`src/rtl/seq_mult_ctrl.sv`:
```
// Shift-add unsigned multiplier: one partial-product bit per clock, WIDTH cycles per operation.
// Valid/ready on both sides; operands accepted only in IDLE, product held in DONE until taken.
module seq_mult_ctrl #(
    parameter int WIDTH = 4,
    parameter int CNT_W = $clog2(WIDTH + 1)
) (
    input  logic                 clk,
    input  logic                 rst,
    input  logic                 clear,
    input  logic                 in_valid,
    output logic                 in_ready,
    input  logic [WIDTH-1:0]     a,
    input  logic [WIDTH-1:0]     b,
    output logic                 out_valid,
    input  logic                 out_ready,
    output logic [2*WIDTH-1:0]   product,
    output logic                 busy
);

    typedef enum logic [1:0] {
        IDLE = 2'd0,
        RUN  = 2'd1,
        DONE = 2'd2
    } state_t;

    localparam logic [CNT_W-1:0] LAST = CNT_W'(WIDTH - 1);

    state_t           state;
    state_t           state_nxt;
    logic [WIDTH:0]   acc;
    logic [WIDTH:0]   sum;
    logic [WIDTH-1:0] mcand;
    logic [WIDTH-1:0] mplier;
    logic [CNT_W-1:0] count;
    logic             accept;

    assign accept = (state == IDLE) && in_valid && !clear;
    assign sum    = acc + (mplier[0] ? {1'b0, mcand} : '0);

    always_ff @(posedge clk or posedge rst) begin
        if (rst) begin
            state <= IDLE;
        end else begin
            state <= state_nxt;
        end
    end

    always_comb begin
        state_nxt = state;
        case (state)
            IDLE:    if (accept) state_nxt = RUN;
            RUN:     if (count == LAST) state_nxt = DONE;
            DONE:    if (out_ready) state_nxt = IDLE;
            default: state_nxt = IDLE;
        endcase
        // Abort wins over every transition, including acceptance in IDLE.
        if (clear) begin
            state_nxt = IDLE;
        end
    end

    always_ff @(posedge clk or posedge rst) begin
        if (rst) begin
            acc    <= '0;
            mcand  <= '0;
            mplier <= '0;
            count  <= '0;
        end else if (clear) begin
            count <= '0;
        end else begin
            case (state)
                IDLE: begin
                    if (in_valid) begin
                        mcand  <= a;
                        mplier <= b;
                        acc    <= '0;
                        count  <= '0;
                    end
                end
                RUN: begin
                    // Low product bits shift into the spent multiplier positions.
                    {acc, mplier} <= {sum, mplier} >> 1;
                    count         <= count + 1'b1;
                end
                default: ;
            endcase
        end
    end

    assign in_ready  = (state == IDLE);
    assign out_valid = (state == DONE);
    assign busy      = (state != IDLE);
    assign product   = {acc[WIDTH-1:0], mplier};

endmodule

```
`config.mk`:
```
export PLATFORM = asap7
export DESIGN_NAME = seq_mult_ctrl
export DESIGN_NICKNAME = d
export VERILOG_FILES = /design/src/rtl/seq_mult_ctrl.sv
export SDC_FILE = /design/constraint.sdc
export NUM_CORES = 1
export LEC_CHECK = 0
export ABC_AREA = 1
export BUFFER_PORTS_ARGS = -buffer_cell BUFx2_ASAP7_75t_R
export CORE_MARGIN = 1
export CORE_UTILIZATION = 59
export CORNER = TC
export DETAILED_ROUTE_END_ITERATION = 16
export GPL_TIMING_DRIVEN = 0
export PLACE_DENSITY_LB_ADDON = 0.12
export SLEW_MARGIN = 0
export SYNTH_ARGS = -nofsm -noshare
export SYNTH_HDL_FRONTEND = slang
export SYNTH_SLANG_ARGS = --single-unit
```
`constraint.sdc`:
```
# times in ps, capacitances in fF
create_clock -name clk -period 580 [get_ports clk]
set_input_delay 58 -clock clk [delete_from_list [all_inputs] [get_ports clk]]
set_output_delay 58 -clock clk [all_outputs]
set_load 2 [all_outputs]
```
==> results by group <==
Run status
  – Status: finished, final reports clean

Clock tree
  – CTS tree: built
  – H-tree levels: 1
  – Hold_buf cts: 0
  – CTS buffer count: 3
  – Post-CTS Resized: 0
  – Clock Latency Late Sink: 45 ps
  – Clock transition at path regs: 29 ps
  – Clock sink count: 17
  – Post-CTS Setup Inserts: 0
  – CTS root buffer: BUFx2
  – Bufs on Longest Clock Path: 2

Worst setup path
  – Crit-path max FO: 5
  – Sequence of cells on the critical path: INVx1, NOR2x1, BUFx2
  – CP endpoint kind: primary output
  – CP startpoint kind: flop
  – Critical Path AT: 207 ps
  – CP Class: flop to primary output
  – CP peak stage delay: 89 ps
  – Crit-path slowest cell: DFFASRHQNx1
  – Buffers and inverters on the worst path: 2
  – Critical Path RT: 522 ps
  – Critical path's top delay family: flip-flops

Cells and area
  – Diodes inserted: 0
  – Fin nets: 176
  – Post-route core utilization: 78.1%
  – FF+latch area: 6.44 um^2
  – Ratio of cells with drive above 1 in the final layout: 28.6%
  – Fillers: 136
  – Finished Layout Cells: 197
  – Area growth from synthesis to layout: 24.2%
  – Final instance area: 19.1 um^2
  – Multi-input gate area: 7.39 um^2

STA
  – Setup-violating endpoint count in the final report: 0
  – Final TNS setup: 0 ps
  – Clk_skew: 3.56 ps
  – Max Clock Freq: 3.77 GHz
  – Hold slack final: 31.7 ps
  – Final period util: 45.8%
  – Max-slew violations: 0
  – Final Hold Fails: 0
  – Worst setup margin: 315 ps
  – Slew headroom: 56.0%
  – RSZ-0062 raised after global routing: no
  – Worst Tran Pin Value: 141 ps
  – Fin crit period: 265 ps

Synthesis
  – Dominant cells by area after synthesis: DFFASRHQNx1 (42%), NAND2x1 (8.0%), NOR2x1 (8.0%), AO21x1 (6.8%), OAI21x1 (6.8%)
  – Cell Area, Synth: 15.3 um^2
  – Seq cells post-synth: 17
  – Post-synth ARST share: 100%
  – Yosys warning count: 1
  – Most used DFF post-synth: DFFASRHQNx1
  – Post-synth top cells: INVx1 (22), DFFASRHQNx1 (17), NAND2x1 (14), NOR2x1 (14), AO21x1 (12)
  – Cell taking the most area after synthesis: DFFASRHQNx1
  – Unique cell type count in the Yosys netlist: 25
  – Mapped Avg Cell Area: 0.130 um^2
  – Sequential-to-total area share from yosys stat: 42.0%
  – Cells after synthesis: 118
  – Yosys top cell area share: 42.0%
  – Count leader, synth: INVx1

Detailed routing
  – Final ANT Viol Nets: 0
  – WL/cell: 1.35 um
  – Via count: 1078
  – Drt pass-1 iters: 2
  – DR vias/cell: 5.47
  – # DRC: 0
  – Iter 0 DRT Violations: 11
  – Post-Route WL: 265 um

Place
  – Placed standard-cell area: 18.8 um^2
  – Placed insts: 193
  – Post-place setup slack: 333 ps
  – GPL Wtd Cong: 0.481
  – Port buffer count: 23
  – Dpl hpwl: 217 um

Hold path
  – Worst Hold Class: primary input to flop

GRT
  – GRT overflow: 0
  – Largest net degree at the start of global routing: 18
  – Tot GR Track Use: 7.01%
  – First-pass GRT wire length: 445 um
  – Vias in the first global route: 1104

Die
  – IO Pins: 24
  – Initial Util: 62.8%
  – Die area: 50.4 um^2
  – Die H: 7.10 um
  – FP Rows: 18
  – Core area: 24.4 um^2
  – DIE WIDTH: 7.10 um

Flow run
  – Max-cap violation count: 0

Power and ir drop
  – Tot Pwr: 103 uW
  – Static leakage: 12.7 nW
  – Max VDD drop: 2.50 mV
  – Pwr Density: 5380 nW/um^2
-- worst reg2reg max path, stage delays in order (launching register included) --
cell         delay, ps
DFFASRHQNx1         89
INVx1               27
AND3x1              51
INVx1               23
AO21x1              28
OAI22x1             13
-- cells by family (layout without fill, tap and decap cells) --
kind of cell | Yosys count | after routing | share of synthesized area [%]
flip-flops | 17 | 17 | 42.0
buffers and inverters | 27 | 54 | 9.51
AO/OA/AOI/OAI | 34 | 34 | 23.7
other | 1 | 17 | 0.285
AND/OR/NAND/NOR | 38 | 38 | 23.2
adder cells (fa/ha/maj) | 1 | 1 | 1.33
-- layout make-up --
| class | count | area share (%) |
|---|---|---|
| multi-input cells | 73 | 38.8 |
| flip-flops and latches | 17 | 33.8 |
| repair buffers | 23 | 8.80 |
| inverters | 25 | 6.27 |
| well taps | 36 | 5.51 |
| tie cells | 17 | 3.90 |
| clock buffers | 4 | 1.53 |
| plain buffers | 2 | 1.38 |
-- routing by layer --
layer	vias up	GRT usage [%]	wire length [um]	share of wire, %
M7	-	0	0	0
M6	0	0	0	0
M5	0	3.75	18	6.8
M4	19	2.00	16	6.0
M3	61	14.7	136	51
M2	564	13.8	94	35
M1	434	-	-	-
-- where the power goes --
part           total, mW  internal, mW  switching [mW]
combinational     0.0437        0.0191          0.0246
clock             0.0176       0.00704          0.0106
sequential        0.0412        0.0351         0.00610
total              0.103        0.0613          0.0413
-- cells in the final DEF (no fill, tap or decap), types with 6 or more instances in the layout --
| master | netlist | routed |
|---|---|---|
| NOR2x1 | 14 | 14 |
| DFFASRHQNx1 | 17 | 17 |
| INVx1 | 22 | 22 |
| TIEHIx1 | 1 | 17 |
| NAND2x1 | 14 | 14 |
| BUFx2 | 0 | 27 |
| OAI21x1 | 9 | 9 |
| AO21x1 | 12 | 12 |
| OA21x2 | 6 | 6 |
-- flip-flops by register name, indices dropped and copies added, names as in the netlist --
signal / count
mplier: 4
state: 2
mcand: 4
count: 3
acc: 4
-- final timing paths --
kind                          start        end  slack (ps)  depth (start not counted)
hold / removal                 a[3]   mcand[3]          32                          2
setup reg to reg           state[0]     acc[1]         331                          5
setup / recovery           state[0]  out_valid         315                          3
min in group asynchronous       rst  mplier[3]          42                          2
hold reg to reg            state[1]   state[1]          67                          1
max in group asynchronous       rst   state[1]         510                          2
Power figures use the tool's default switching activity.
